===== src/rtl/instr_word_pkg.sv =====
// ---------------------------------------------------------------------------
// instr_word_pkg
// Shared constants and helpers for the instruction word queue.
//   NOP_OPC      : opcode value carried by the default (empty) word
//   default_word : builds the default word {NOP_OPC, 0, 0} for a given
//                  opcode/operand width, right-aligned in a wide vector
// ---------------------------------------------------------------------------
package instr_word_pkg;

  localparam logic [15:0] NOP_OPC = 16'h0000;

  // Upper bound on a word's width; callers slice the low bits they need.
  localparam int MAX_WORD_W = 1024;

  // The opcode field sits above the two operands. The mask keeps exactly
  // opc_w opcode bits, so NOP_OPC is truncated for narrow opcodes and
  // zero-extended for wide ones.
  function automatic logic [MAX_WORD_W-1:0] default_word(input int opc_w, input int data_w);
    logic [MAX_WORD_W-1:0] opc_mask;
    opc_mask = ((MAX_WORD_W'(1) << opc_w) - MAX_WORD_W'(1)) << (2 * data_w);
    return (MAX_WORD_W'(NOP_OPC) << (2 * data_w)) & opc_mask;
  endfunction

endpackage


===== src/rtl/instr_word_ptr.sv =====
// ---------------------------------------------------------------------------
// instr_word_ptr
// Queue slot pointer that wraps at DEPTH, which need not be a power of 2.
//   clock  : rising-edge clock
//   resetN : synchronous active-low reset, pointer -> 0
//   clr    : synchronous clear, pointer -> 0 (takes priority over inc)
//   inc    : advance the pointer by one slot, wrapping DEPTH-1 -> 0
//   ptr    : current slot index
// ---------------------------------------------------------------------------
module instr_word_ptr #(
  parameter int DEPTH = 4,
  parameter int PTR_W = $clog2(DEPTH)
) (
  input  logic             clock,
  input  logic             resetN,
  input  logic             clr,
  input  logic             inc,
  output logic [PTR_W-1:0] ptr
);

  // Explicit compare against DEPTH-1 so non-power-of-2 depths wrap correctly.
  always_ff @(posedge clock) begin
    if (!resetN) begin
      ptr <= '0;
    end else if (clr) begin
      ptr <= '0;
    end else if (inc) begin
      if (ptr == PTR_W'(DEPTH - 1)) begin
        ptr <= '0;
      end else begin
        ptr <= ptr + PTR_W'(1);
      end
    end
  end

endmodule


===== src/rtl/instr_word_queue.sv =====
// ---------------------------------------------------------------------------
// instr_word_queue
// FIFO of instruction words {opcode, i1, i0} between fetch and decode.
//   clock       : rising-edge clock
//   resetN      : synchronous active-low reset; all slots -> default word
//   flush       : synchronous clear of occupancy and pointers
//   in_valid    : producer offers in_word
//   in_ready    : queue has a free slot
//   in_word     : packed {opcode, i1, i0}
//   out_valid   : head entry is valid
//   out_ready   : consumer takes the head entry
//   out_word    : head entry, or the default word when empty
//   count       : current occupancy
//   almost_full : count >= AF_TH
// ---------------------------------------------------------------------------
module instr_word_queue
  import instr_word_pkg::*;
#(
  parameter int OPC_W  = 16,
  parameter int DATA_W = 32,
  parameter int DEPTH  = 4,
  parameter int AF_TH  = 3
) (
  input  logic                       clock,
  input  logic                       resetN,
  input  logic                       flush,
  input  logic                       in_valid,
  output logic                       in_ready,
  input  logic [2*DATA_W+OPC_W-1:0]  in_word,
  output logic                       out_valid,
  input  logic                       out_ready,
  output logic [2*DATA_W+OPC_W-1:0]  out_word,
  output logic [$clog2(DEPTH+1)-1:0] count,
  output logic                       almost_full
);

  localparam int WORD_W = 2 * DATA_W + OPC_W;
  localparam int PTR_W  = $clog2(DEPTH);
  localparam int CNT_W  = $clog2(DEPTH + 1);

  typedef struct packed {
    logic [OPC_W-1:0]  opcode;
    logic [DATA_W-1:0] i1;
    logic [DATA_W-1:0] i0;
  } word_t;

  localparam logic [MAX_WORD_W-1:0] DEFAULT_FULL = default_word(OPC_W, DATA_W);
  localparam word_t DEFAULT_WORD = word_t'(DEFAULT_FULL[WORD_W-1:0]);

  word_t            mem [DEPTH];
  logic [PTR_W-1:0] wr_ptr;
  logic [PTR_W-1:0] rd_ptr;
  logic             push;
  logic             pop;

  // Handshake flags decode registered occupancy only, so a full queue
  // refuses a push even in a cycle where the head is being popped.
  assign in_ready    = (count < CNT_W'(DEPTH));
  assign out_valid   = (count != '0);
  assign almost_full = (count >= CNT_W'(AF_TH));

  assign push = in_valid & in_ready;
  assign pop  = out_valid & out_ready;

  assign out_word = out_valid ? mem[rd_ptr] : DEFAULT_WORD;

  instr_word_ptr #(.DEPTH(DEPTH), .PTR_W(PTR_W)) u_wr_ptr (
    .clock  (clock),
    .resetN (resetN),
    .clr    (flush),
    .inc    (push),
    .ptr    (wr_ptr)
  );

  instr_word_ptr #(.DEPTH(DEPTH), .PTR_W(PTR_W)) u_rd_ptr (
    .clock  (clock),
    .resetN (resetN),
    .clr    (flush),
    .inc    (pop),
    .ptr    (rd_ptr)
  );

  // Push is refused when full and pop when empty, so count stays in 0..DEPTH.
  always_ff @(posedge clock) begin
    if (!resetN) begin
      count <= '0;
    end else if (flush) begin
      count <= '0;
    end else if (push && !pop) begin
      count <= count + CNT_W'(1);
    end else if (pop && !push) begin
      count <= count - CNT_W'(1);
    end
  end

  // Popped slots are scrubbed back to the default word; the push is written
  // afterwards so it wins when it targets the slot being popped. A flush
  // leaves slot contents alone and drops any same-cycle push.
  always_ff @(posedge clock) begin
    if (!resetN) begin
      for (int i = 0; i < DEPTH; i++) begin
        mem[i] <= DEFAULT_WORD;
      end
    end else if (!flush) begin
      if (pop) begin
        mem[rd_ptr] <= DEFAULT_WORD;
      end
      if (push) begin
        mem[wr_ptr] <= word_t'(in_word);
      end
    end
  end

endmodule


===== config.mk =====
export PLATFORM = asap7
export DESIGN_NAME = instr_word_queue
export DESIGN_NICKNAME = d
export VERILOG_FILES = /design/src/rtl/instr_word_pkg.sv /design/src/rtl/instr_word_ptr.sv /design/src/rtl/instr_word_queue.sv
export SDC_FILE = /design/constraint.sdc
export NUM_CORES = 1
export LEC_CHECK = 0
export BUFFER_PORTS_ARGS = -buffer_cell BUFx2_ASAP7_75t_R
export CAP_MARGIN = 20
export CORE_MARGIN = 1.2
export CORE_UTILIZATION = 54
export CORNER = BC
export CTS_CLUSTER_DIAMETER = 8
export DETAILED_ROUTE_END_ITERATION = 8
export PLACE_DENSITY = 0.76
export SYNTH_ARGS = -nofsm -noshare
export SYNTH_HDL_FRONTEND = slang
export SYNTH_SLANG_ARGS = --single-unit

===== constraint.sdc =====
# times in ps, capacitances in fF
create_clock -name clock -period 200 [get_ports clock]
set_input_delay 40 -clock clock [delete_from_list [all_inputs] [get_ports clock]]
set_output_delay 40 -clock clock [all_outputs]
set_load 2 [all_outputs]

==> PnR_summary.wiki, run 1 <==
{| class="wikitable"
! Metric !! Value
|-
| Tightest hold margin || 3.40 ps
|-
| Sw Ratio || 23.8%
|-
| Number of primary I/O pins || 171
|-
| Master cell of the clock root buffer || BUFx4_ASAP7_75t_R
|-
| Share of total power in sequential cells || 48.2%
|-
| Wire length the detailed router placed on M2 || 2390 um
|-
| Startpoint of the worst-slack reg-to-reg timing path || count[2]
|-
| Pin count of the biggest net entering global routing || 75
|-
| Ranking of synthesized cells by instance count || INVx1_ASAP7_75t_R, DFFHQNx1_ASAP7_75t_R, AO21x1_ASAP7_75t_R
|-
| Antenna fix cells || 0
|-
| Final slew viol count || 0
|-
| Power density of the placed cells || 17400 mW/mm^2
|-
| Die area || 562 sq um
|-
| Category of the worst setup path launch point || flip-flop
|-
| Path type of the worst min-delay path || in -> reg
|-
| Final standard cell utilization of the core || 69.3%
|-
| Final period utilization || 150%
|-
| Final hold violations || 0
|-
| Sequential area share after synthesis || 39.1%
|-
| Finished Layout Cells || 2673
|-
| Post-detailed-route DRC marker count || 0
|-
| Number of vias after detailed routing || 21800
|-
| Later-pin clock latency in the skew report || 75 ps
|-
| 1st-pass router iterations || 4
|-
| Predominant post-synthesis flop cell || DFFHQNx1_ASAP7_75t_R
|-
| Leading post-synthesis cells by cell area || DFFHQNx1_ASAP7_75t_R, OA211x2_ASAP7_75t_R, AO21x1_ASAP7_75t_R
|-
| # rows || 78
|-
| Share of the synthesized area in the top cell type || 39.1%
|-
| Average wire per cell in the routed design || 2.70 um
|-
| Overall Global Routing Usage || 13.7%
|-
| Status || finished, violations left
|-
| Number of routed nets with antenna violations || 0
|-
| Setup TNS || -14709 ps
|-
| Area growth from synthesis to layout || 26.3%
|-
| Time the worst path needs with I/O delays and setup || 300 ps
|-
| Length of routed M3 wiring || 3520 um
|-
| Worst IR drop on VDD || 8.19 mV
|-
| Starting density of the core || 54.9%
|-
| Post-Syn Instances || 2050
|-
| Count of final setup violators || 409
|-
| Final WS setup || -99.6 ps
|-
| Number of distinct library cells after synthesis || 24
|-
| Critical path capture point type || output port
|-
| Library cell with the highest instance count after synthesis || INVx1_ASAP7_75t_R
|-
| Via density per instance || 8.17
|-
| Unrepaired setup endpoints after global routing || true
|-
| Post-synth net total || 2136
|-
| Final Skew || 5.93 ps
|-
| Proportion of layout cells with a drive suffix above 1 || 44.7%
|-
| Clock transition at the register clock pins on the worst setup and hold paths after CTS || 12 ps
|-
| Depth of the CTS H-tree || 2
|-
| RR Endpoint || mem[1][61]
|-
| # clock sinks || 329
|-
| Combinational Power Share || 12.9%
|-
| Syn avg cell area || 0.120 sq um
|-
| Nets || 2575
|-
| Total length of routed M4 wires || 1100 um
|-
| Worst Path Required || 160 ps
|-
| Sw Pwr || 1.28 mW
|-
| Final weighted congestion of routability-driven global placement || 0.571
|-
| Total congestion overflow || 0
|-
| P_leak || 255 nW
|-
| Setup Crit Path Kind || reg -> out
|-
| Post-detail-place hpwl || 3850 um
|-
| Violations in the final reports || setup timing
|-
| Count of filler cells inserted in the layout || 2214
|-
| Worst Tran Pin Value || 108 ps
|-
| Internal power summed over all cells || 4.09 mW
|-
| Number of port buffers || 170
|-
| Vias in the first global route || 18800
|-
| Chip width || 23.7 um
|-
| Critical path destination || out_word[59]
|-
| Die height || 23.7 um
|-
| Placed Instances || 2256
|-
| Worst relative slew slack || 66.2%
|-
| Post-synthesis cell area || 245 sq um
|-
| Clock network fraction of design power || 38.9%
|-
| Count of cells along the worst register-to-register path || 11
|-
| Worst Path Arrival || 260 ps
|-
| Number of warnings printed during yosys synthesis || 1
|-
| Number of buffers created by CTS || 39
|-
| Share of synthesized flip-flops with an asynchronous set or reset || 0%
|-
| CTS Buffer Depth || 3
|-
| Count of state elements after synthesis || 329
|-
| Global-route wire length before repair || 10000 um
|-
| Worst reg2reg setup slack || -42 ps
|-
| Max Clk Rate || 3340 MHz
|-
| DRT iter0 DRCs || 601
|-
| Core area || 447 sq um
|-
| Largest area contributor in the synthesized netlist || DFFHQNx1_ASAP7_75t_R
|-
| Max-cap check violation count || 0
|-
| CTS tree || done
|-
| Wire length after detailed routing || 7210 um
|-
| Crit-path max FO || 39
|}
metrics by stage:
stage	power, mW	setup WS, ps	cell area, sq um
floorplan	3.01	-0.487	245
global placement	3.15	-7.19	259
detailed placement	3.15	-8.57	259
CTS	5.29	-87.0	288
global route	5.47	-107	310
finish	5.38	-99.6	310
cells in the final DEF (no fill, tap or decap), drive strengths merged, types with 2 or more instances in the layout:
master | synthesis | layout
BUF | 222 | 689
INV | 333 | 333
DFFHQN | 329 | 329
AO21 | 242 | 242
OA211 | 241 | 241
AND3 | 168 | 168
NAND2 | 165 | 165
AND4 | 163 | 163
OA21 | 82 | 82
AO22 | 80 | 80
AND2 | 5 | 5
OR3 | 5 | 5
OR5 | 4 | 4
OAI21 | 4 | 4
OR4 | 2 | 2
XNOR2 | 2 | 2
worst min-delay path by stage:
stage                               start  slack (ps)               to  cells past startpoint
after floorplan                in_word[0]          44        mem[0][0]                      1
after global placement    u_rd_ptr.ptr[0]          52  u_rd_ptr.ptr[0]                      2
after detailed placement  u_rd_ptr.ptr[0]          52  u_rd_ptr.ptr[0]                      2
after CTS                     in_word[21]        0.03       mem[3][21]                      4
after global routing          in_word[43]           1       mem[3][43]                      4
final                         in_word[43]           3       mem[3][43]                      4
metal layers:
metal	vias to the layer above	share of wire (%)	track usage (%)
M2	11600	33	32.9
M6	0	0	0
M7	-	0	0
M1	7985	-	-
M3	2029	49	28.1
M5	0	2.9	2.85
M4	207	15	2.69
cell type report:
| class | instances | area (sq um) | area share [%] |
|---|---|---|---|
| well taps | 156 | 4.55 | 1.47 |
| multi-input cells | 1166 | 119 | 38.3 |
| flip-flops and latches | 329 | 96.0 | 31.0 |
| clock buffers | 69 | 9.74 | 3.14 |
| inverters | 333 | 14.8 | 4.78 |
| repair buffers | 620 | 65.9 | 21.3 |
logic make-up after synthesis:
kind of cell,count (synthesis),synth area share [%]
compound gates,649,28.5
buf+inv,555,12.8
simple gates,514,19.4
flops,329,39.1
xor+xnor,2,0.131
fa+ha+maj,1,0.0833
power by group through the flow:
stage,Clock [mW],Sequential [mW],Combinational (mW)
4_1_cts,2.08,2.59,0.610
6_report,2.09,2.59,0.694
5_1_grt,2.17,2.59,0.715
2_1_floorplan,0,2.66,0.343
3_3_place_gp,0,2.67,0.480
3_5_place_dp,0,2.67,0.485
critical path, stage by stage, from the launching register on:
cell and delay (ps):
DFFHQNx1_ASAP7_75t_R 41, BUFx3_ASAP7_75t_R 21, BUFx10_ASAP7_75t_R 20, OA211x2_ASAP7_75t_R 46
OA21x2_ASAP7_75t_R 19, BUFx2_ASAP7_75t_R 16
what timing repair did:
action | in CTS | in global routing
hold endpoints to repair | 320 | 8
pin swaps | 1 | 157
setup buffers | 11 | 59
hold buffers | 221 | 8
endpoints found under the setup margin | 85 | 384
gates resized for setup | 55 | 247
gates cloned | 5 | 46
sequential cells by signal, indices dropped and copies added (netlist names), named ones only:
| signal | flops |
|---|---|
| u_rd_ptr.ptr | 2 |
| mem | 320 |
| u_wr_ptr.ptr | 2 |
| count | 3 |
Power figures use the tool's default switching activity.
==> run 2: changes to the inputs <==
--- a/config.mk
+++ b/config.mk
@@ -5,6 +5,7 @@
 export SDC_FILE = /design/constraint.sdc
 export NUM_CORES = 1
 export LEC_CHECK = 0
+export ABC_AREA = 1
 export BUFFER_PORTS_ARGS = -buffer_cell BUFx2_ASAP7_75t_R
 export CAP_MARGIN = 20
 export CORE_MARGIN = 1.2
@@ -12,7 +13,7 @@
 export CORNER = BC
 export CTS_CLUSTER_DIAMETER = 8
 export DETAILED_ROUTE_END_ITERATION = 8
-export PLACE_DENSITY = 0.76
+export PLACE_DENSITY = 0.77
 export SYNTH_ARGS = -nofsm -noshare
 export SYNTH_HDL_FRONTEND = slang
 export SYNTH_SLANG_ARGS = --single-unit
==> PnR_summary.wiki, run 2 <==
{| class="wikitable"
! Metric !! Value
|-
| Status || finished, violations left
|-
| Violations in the final reports || setup timing
|-
| Max-cap check violation count || 0 (unchanged)
|-
| Crit-path leading delay family || flip-flops
|-
| Predominant post-synthesis flop cell || DFFHQNx1_ASAP7_75t_R
|-
| 1st-pass router iterations || 4 (unchanged)
|-
| Number of port buffers || 170 (unchanged)
|-
| Die height || 22.4 um (-5.7%)
|-
| Average wire per cell in the routed design || 2.35 um (-13%)
|-
| Ranking of synthesized cells by instance count || NAND2x1_ASAP7_75t_R, DFFHQNx1_ASAP7_75t_R, OAI21x1_ASAP7_75t_R
|-
| Antenna fix cells || 0 (unchanged)
|-
| # rows || 73 (-6.4%)
|-
| Time the worst path needs with I/O delays and setup || 284 ps (-15.9 ps)
|-
| Setup Crit Path Kind || reg -> out
|-
| Max FFs per register || 320 (unchanged)
|-
| Number of warnings printed during yosys synthesis || 1 (unchanged)
|-
| Leading post-synthesis cells by cell area || DFFHQNx1_ASAP7_75t_R, OAI21x1_ASAP7_75t_R, NAND2x1_ASAP7_75t_R
|-
| Final hold violations || 0 (unchanged)
|-
| Biggest register || mem
|-
| Wire length after detailed routing || 5010 um (-31%)
|-
| Worst path cell trace || INVx5 > BUFx6f > AO21x1 > AO21x1 > AOI21x1 > BUFx2
|-
| Worst Path Arrival || 244 ps (-16 ps)
|-
| Master cell of the clock root buffer || BUFx4_ASAP7_75t_R
|-
| Nets || 2048 (-20%)
|-
| Overall Global Routing Usage || 11.4% (-2.3 points)
|-
| Global-route wire length before repair || 7520 um (-25%)
|-
| Library cell appearing most often on the critical path || AO21x1_ASAP7_75t_R
|-
| Power density of the placed cells || 21100 mW/mm^2 (+21%)
|-
| Proportion of layout cells with a drive suffix above 1 || 29.6% (-15 points)
|-
| Core area || 392 sq um (-12%)
|-
| Number of vias after detailed routing || 16100 (-27%)
|-
| Number of distinct library cells after synthesis || 20 (-17%)
|-
| Count of filler cells inserted in the layout || 1931 (-13%)
|-
| Post-Syn Instances || 1561 (-24%)
|-
| Chip width || 22.4 um (-5.7%)
|-
| Final weighted congestion of routability-driven global placement || 0.562 (-1.6%)
|-
| Count of state elements after synthesis || 329 (unchanged)
|-
| Highest-count cells in the layout ignoring fill and taps || OAI21x1_ASAP7_75t_R, DFFHQNx1_ASAP7_75t_R, AO21x1_ASAP7_75t_R
|-
| Worst Tran Pin Value || 87.4 ps (-20.9 ps)
|-
| Via density per instance || 7.53 (-7.8%)
|-
| Count of final setup violators || 290 (-29%)
|-
| Area growth from synthesis to layout || 25.3%
|-
| Total area of multi-input combinational cells || 109 sq um (-8.4%)
|-
| Final Skew || 4.28 ps (-1.66 ps)
|-
| CTS tree || done
|-
| Worst IR drop on VDD || 8.14 mV (-0.59%)
|-
| Share of synthesized flip-flops with an asynchronous set or reset || 0% (unchanged)
|-
| Largest area contributor in the synthesized netlist || DFFHQNx1_ASAP7_75t_R
|-
| Final standard cell utilization of the core || 68.9% (-0.41 points)
|-
| Share of the synthesized area in the top cell type || 44.6% (+5.4 points)
|-
| Total congestion overflow || 0 (unchanged)
|-
| Unrepaired setup endpoints after global routing || true
|-
| Post-synthesis cell area || 215 sq um (-12%)
|-
| Most common library cell in the layout ignoring fill and taps || OAI21x1_ASAP7_75t_R
|-
| Critical path capture point type || output port
|-
| Post-synth net total || 1647 (-23%)
|-
| Post-Place Setup Slack || -5.17 ps (+3.39 ps)
|-
| Post-detailed-route DRC marker count || 0 (unchanged)
|-
| Top Registers || mem: 320 flops, count: 3 flops
|-
| Number of buffers created by CTS || 39 (unchanged)
|-
| Starting density of the core || 55.0% (+0.11 points)
|-
| Wire length the detailed router placed on M2 || 1890 um (-21%)
|-
| Path type of the worst min-delay path || in -> reg
|-
| CTS Buffer Depth || 3 (unchanged)
|-
| P_leak || 183 nW (-28%)
|-
| Number of routed nets with antenna violations || 0 (unchanged)
|-
| Sequential area share after synthesis || 44.6% (+5.4 points)
|-
| Final period utilization || 142% (-7.9 points)
|-
| Pin count of the biggest net entering global routing || 31 (-59%)
|-
| Max Clk Rate || 3520 MHz (+5.6%)
|-
| Die area || 500 sq um (-11%)
|-
| Setup TNS || -8391 ps (+6318 ps)
|-
| Post-detail-place hpwl || 3360 um (-13%)
|-
| Worst relative slew slack || 72.7% (+6.5 points)
|-
| Number of primary I/O pins || 171 (unchanged)
|-
| Cell type of the slowest stage on the worst timing path || DFFHQNx3_ASAP7_75t_R
|-
| Sequential cell area || 96.0 sq um (about the same)
|-
| # clock sinks || 329 (unchanged)
|-
| Total length of routed M4 wires || 476 um (-57%)
|-
| Depth of the CTS H-tree || 2 (unchanged)
|-
| Syn avg cell area || 0.138 sq um (+15%)
|-
| Combined buffer and inverter count along the critical path || 3 (unchanged)
|-
| Final slew viol count || 0 (unchanged)
|-
| Clock transition at the register clock pins on the worst setup and hold paths after CTS || 12 ps (about the same)
|-
| Later-pin clock latency in the skew report || 73 ps (-3 ps)
|-
| DRT iter0 DRCs || 252 (-58%)
|-
| Library cell with the highest instance count after synthesis || NAND2x1_ASAP7_75t_R
|-
| Vias in the first global route || 14600 (-22%)
|-
| Final WS setup || -83.7 ps (+15.9 ps)
|-
| Largest incremental delay on the critical path || 54 ps (+8 ps)
|-
| Worst Path Required || 160 ps (about the same)
|-
| Category of the worst setup path launch point || flip-flop
|-
| Crit-path max FO || 26 (-33%)
|-
| Length of routed M3 wiring || 2480 um (-30%)
|}
## run 2: cell count changes in the layout (fill, tap and decap cells not counted), moves of 83 or more
cell,previous run,this run
AOI21x1_ASAP7_75t_R,0,83
OA211x2_ASAP7_75t_R,241,0
AND3x1_ASAP7_75t_R,165,1
NAND2x1_ASAP7_75t_R,160,320
OAI21x1_ASAP7_75t_R,4,329
AND4x1_ASAP7_75t_R,161,0
INVx1_ASAP7_75t_R,327,6
## run 2: layout make-up
cell class                      count  area share (%)
Clock buffer                       64            3.45
Inverter                           14           0.324
Tap cell                          146            1.58
Sequential cell                   329            35.6
Timing Repair Buffer              487            18.8
Multi-Input combinational cell   1091            40.3
## run 2: metal layers
layer / global-route usage (%) / part of all wire [%] / up-vias
M3: 23.3 / 49 / 914
M1: - / - / 6107
M6: 0 / 0 / 0
M5: 3.04 / 3.3 / 0
M2: 26.5 / 38 / 8876
M4: 2.72 / 9.5 / 156
M7: 0 / 0 / -
## run 2: cell families (layout without fill, tap and decap cells)
kind of cell | after synthesis | count (layout) | synth area share, %
DFF | 329 | 329 | 44.6
AOI/OAI and AO/OA | 740 | 740 | 35.7
and+or+nand+nor | 349 | 349 | 14.3
buffers and inverters | 141 | 565 | 5.26
adders and majority gates | 1 | 1 | 0.0948
xor gates and xnor gates | 1 | 1 | 0.0745
## run 2: repair_timing
action | 4_1_cts | 5_1_grt
pin swaps | 1 | 182
setup buffers | 8 | 21
setup endpoints to repair | 86 | 403
gates resized for setup | 52 | 155
hold buffers | 162 | 0
hold endpoints to repair | 321 | 0
gates cloned | 0 | 19
## run 2: worst paths after layout
| check | startpoint | to | slack [ps] | cells past startpoint |
|---|---|---|---|---|
| max | flip-flop | out_word[0] | -84 | 6 |
| min | in_valid | u_wr_ptr.ptr[0] | 5 | 4 |
| max reg2reg | count[2] | mem[1][50] | -19 | 11 |
| min reg2reg | mem[3][22] | mem[3][22] | 34 | 1 |
## run 2: through the flow
step           instances  area [sq um]  hold slack [ps]  total power, mW
2_1_floorplan       1561           215             33.4             3.25
5_1_grt             2131           270            0.536             5.81
3_5_place_dp        1859           234             34.4             3.52
6_report            2131           270             4.54             5.69
3_3_place_gp        1859           234             34.0             3.52
4_1_cts             2093           258            0.818             5.58
## run 2: power by group
group	internal [mW]	total, mW	switching [mW]	leakage, nW
registers	2.57	2.61	0.0406	54.3
clock network	1.14	2.02	0.877	7.76
logic	0.500	1.06	0.562	121
total	4.21	5.69	1.48	183
## run 2: worst register-to-register path: stages, from the launching register on
cell and delay (ps):
DFFHQNx2_ASAP7_75t_R 46, BUFx6f_ASAP7_75t_R 18, BUFx6f_ASAP7_75t_R 12, AND2x4_ASAP7_75t_R 17, NAND2x2_ASAP7_75t_R 14, NOR2x2_ASAP7_75t_R 12, NOR2x1_ASAP7_75t_R 11, OAI21x1_ASAP7_75t_R 15
BUFx3_ASAP7_75t_R 18, BUFx6f_ASAP7_75t_R 16, BUFx12f_ASAP7_75t_R 16, OAI21x1_ASAP7_75t_R 15
==> run 3: changes to the inputs <==
--- a/config.mk
+++ b/config.mk
@@ -13,7 +13,9 @@
 export CORNER = BC
 export CTS_CLUSTER_DIAMETER = 8
 export DETAILED_ROUTE_END_ITERATION = 8
+export HOLD_SLACK_MARGIN = 2.0
 export PLACE_DENSITY = 0.77
 export SYNTH_ARGS = -nofsm -noshare
 export SYNTH_HDL_FRONTEND = slang
 export SYNTH_SLANG_ARGS = --single-unit
+export TNS_END_PERCENT = 5
==> PnR_summary.wiki, run 3 (synthesis results as in run 2) <==
{| class="wikitable"
! Metric !! Value
|-
| Combinational Power Share || 16.8% (-1.9 points)
|-
| Final hold violations || 0 (unchanged)
|-
| Number of primary I/O pins || 171 (unchanged)
|-
| Path type of the worst min-delay path || in -> reg
|-
| Depth of the CTS H-tree || 2 (unchanged)
|-
| Area growth from synthesis to layout || 19.9%
|-
| Time the worst path needs with I/O delays and setup || 284 ps (+0.768 ps)
|-
| Crit-path max FO || 18 (-31%)
|-
| Worst Tran Pin Value || 79.3 ps (-8.12 ps)
|-
| Core area || 392 sq um (unchanged)
|-
| Global-route wire length before repair || 7500 um (-0.35%)
|-
| Total congestion overflow || 0 (unchanged)
|-
| Sequential cell area || 96.0 sq um (unchanged)
|-
| Count of final setup violators || 85 (-71%)
|-
| Uppermost layer routed || M5
|-
| Biggest register || mem
|-
| Count of filler cells inserted in the layout || 1969 (+2.0%)
|-
| Length of routed M3 wiring || 2340 um (-5.5%)
|-
| Number of routed nets with antenna violations || 0 (unchanged)
|-
| Clock network fraction of design power || 36.2% (+0.7 points)
|-
| Combined buffer and inverter count along the critical path || 3 (unchanged)
|-
| Later-pin clock latency in the skew report || 73 ps (about the same)
|-
| Master cell of the clock root buffer || BUFx4_ASAP7_75t_R
|-
| CTS Buffer Depth || 3 (unchanged)
|-
| Final Skew || 4.37 ps (+0.0984 ps)
|-
| Critical path capture point type || output port
|-
| Starting density of the core || 55.0% (unchanged)
|-
| Finished layout cell area || 258 sq um (-4.4%)
|-
| Tightest hold margin || 9.20 ps (+4.66 ps)
|-
| Placed Instances || 1859 (unchanged)
|-
| Worst relative slew slack || 75.2% (+2.5 points)
|-
| Pin count of the biggest net entering global routing || 31 (unchanged)
|-
| Nets || 2009 (-1.9%)
|-
| Violations in the final reports || setup timing
|-
| Worst IR drop on VDD || 8.03 mV (-1.4%)
|-
| Wire length the detailed router placed on M2 || 1780 um (-5.7%)
|-
| Post-detailed-route DRC marker count || 0 (unchanged)
|-
| Max Clk Rate || 3520 MHz (-0.27%)
|-
| Chip width || 22.4 um (unchanged)
|-
| Antenna fix cells || 0 (unchanged)
|-
| Proportion of layout cells with a drive suffix above 1 || 27.6% (-2.0 points)
|-
| Setup TNS || -6332 ps (+2059 ps)
|-
| Via density per instance || 7.48 (-0.72%)
|-
| Final weighted congestion of routability-driven global placement || 0.562 (unchanged)
|-
| Final slew viol count || 0 (unchanged)
|-
| Worst path cell trace || BUFx12f > BUFx12f > AO21x1 > AO21x1 > AOI21x1 > BUFx3
|-
| Worst Path Arrival || 244 ps (about the same)
|-
| Sw Pwr || 1.44 mW (-2.7%)
|-
| Top Registers || mem: 320 flops, count: 3 flops
|-
| Area after detailed placement || 234 sq um (unchanged)
|-
| Die height || 22.4 um (unchanged)
|-
| Total length of routed M4 wires || 453 um (-4.8%)
|-
| CTS tree || done
|-
| Wire length after detailed routing || 4750 um (-5.2%)
|-
| Final period utilization || 142% (+0.38 points)
|-
| Number of buffers created by CTS || 39 (unchanged)
|-
| Overall Global Routing Usage || 11.4% (-0.049 points)
|-
| Post-detail-place hpwl || 3360 um (unchanged)
|-
| Number of port buffers || 170 (unchanged)
|-
| Worst reg2reg setup slack || 1 ps (+20 ps)
|-
| Total area of multi-input combinational cells || 108 sq um (-0.54%)
|-
| Cell type of the slowest stage on the worst timing path || DFFHQNx3_ASAP7_75t_R
|-
| Power density of the placed cells || 21500 mW/mm^2 (+2.2%)
|-
| Final standard cell utilization of the core || 65.9% (-3.0 points)
|-
| Crit-path leading delay family || buffers and inverters
|-
| Final WS setup || -84.5 ps (-0.768 ps)
|-
| Max-cap check violation count || 0 (unchanged)
|-
| # rows || 73 (unchanged)
|-
| # clock sinks || 329 (unchanged)
|-
| Share of total power in sequential cells || 47.0% (+1.1 points)
|-
| Post-Place Setup Slack || -5.17 ps (unchanged)
|-
| Setup Crit Path Kind || reg -> out
|-
| Unrepaired setup endpoints after global routing || true
|-
| Worst Path Required || 160 ps (about the same)
|-
| Post-route total power || 5.56 mW (-2.3%)
|-
| Highest-count cells in the layout ignoring fill and taps || NAND2x1_ASAP7_75t_R, OAI21x1_ASAP7_75t_R, DFFHQNx1_ASAP7_75t_R
|-
| Average wire per cell in the routed design || 2.27 um (-3.4%)
|-
| Die area || 500 sq um (unchanged)
|-
| DRT iter0 DRCs || 257 (+2.0%)
|-
| Finished Layout Cells || 2092 (-1.8%)
|-
| Status || finished, violations left
|-
| P_leak || 170 nW (-7.2%)
|-
| Number of vias after detailed routing || 15600 (-2.5%)
|-
| Internal power summed over all cells || 4.12 mW (-2.1%)
|-
| Most common library cell in the layout ignoring fill and taps || NAND2x1_ASAP7_75t_R
|-
| Vias in the first global route || 14600 (-0.096%)
|-
| Clock transition at the register clock pins on the worst setup and hold paths after CTS || 12 ps (about the same)
|-
| Sw Ratio || 25.9% (-0.13 points)
|-
| Largest incremental delay on the critical path || 57 ps (+2 ps)
|-
| Category of the worst setup path launch point || flip-flop
|-
| Max FFs per register || 320 (unchanged)
|-
| 1st-pass router iterations || 4 (unchanged)
|}
==> run 3: changes by cell type in the layout (fill, tap and decap cells not counted), sizes merged <==
cell	before	now
BUF	551	512
==> run 3: path summary, 6_finish.rpt <==
path / depth (start not counted) / from / end
max: 6 / flip-flop / out_word[66]
min: 5 / out_ready / count[1]
max reg2reg: 8 / count[2] / mem[1][28]
min reg2reg: 1 / mem[3][22] / mem[3][22]
==> run 3: power groups by stage <==
stage / sequential, mW / combinational [mW] / clock, mW
after floorplan: 2.68 / 0.571 / 0
after global placement: 2.69 / 0.829 / 0
after detailed placement: 2.69 / 0.833 / 0
after CTS: 2.61 / 0.918 / 2.02
after global routing: 2.61 / 0.975 / 2.10
final: 2.61 / 0.936 / 2.01
==> run 3: what timing repair did <==
| action | 4_1_cts | 5_1_grt |
|---|---|---|
| gates resized for setup | 28 | 24 |
| hold buffers | 162 | 1 |
| endpoints found under the hold margin | 321 | 1 |
| endpoints found under the setup margin | 86 | 151 |
| pin swaps | 2 | 0 |
| setup buffers | 1 | 5 |
==> run 3: layout make-up <==
type	instances	share of cell area, %
Inverter	14	0.305
Sequential cell	329	37.2
Clock buffer	64	3.61
Multi-Input combinational cell	1091	41.9
Timing Repair Buffer	448	15.3
Tap cell	146	1.65
==> run 3: worst register-to-register path, stage by stage (launching register included) <==
cell	delay (ps)
DFFHQNx2_ASAP7_75t_R	50
AND2x4_ASAP7_75t_R	23
NAND2x1_ASAP7_75t_R	17
NOR2x2_ASAP7_75t_R	14
NOR2x1_ASAP7_75t_R	11
OAI21x1_ASAP7_75t_R	13
BUFx6f_ASAP7_75t_R	19
BUFx6f_ASAP7_75t_R	22
OAI21x1_ASAP7_75t_R	17
==> run 3: layer usage <==
layer / up-vias / global-route usage [%]
M4: 164 / 2.70
M5: 0 / 3.05
M3: 863 / 23.2
M1: 6029 / -
M2: 8589 / 26.4
M7: - / 0
M6: 0 / 0
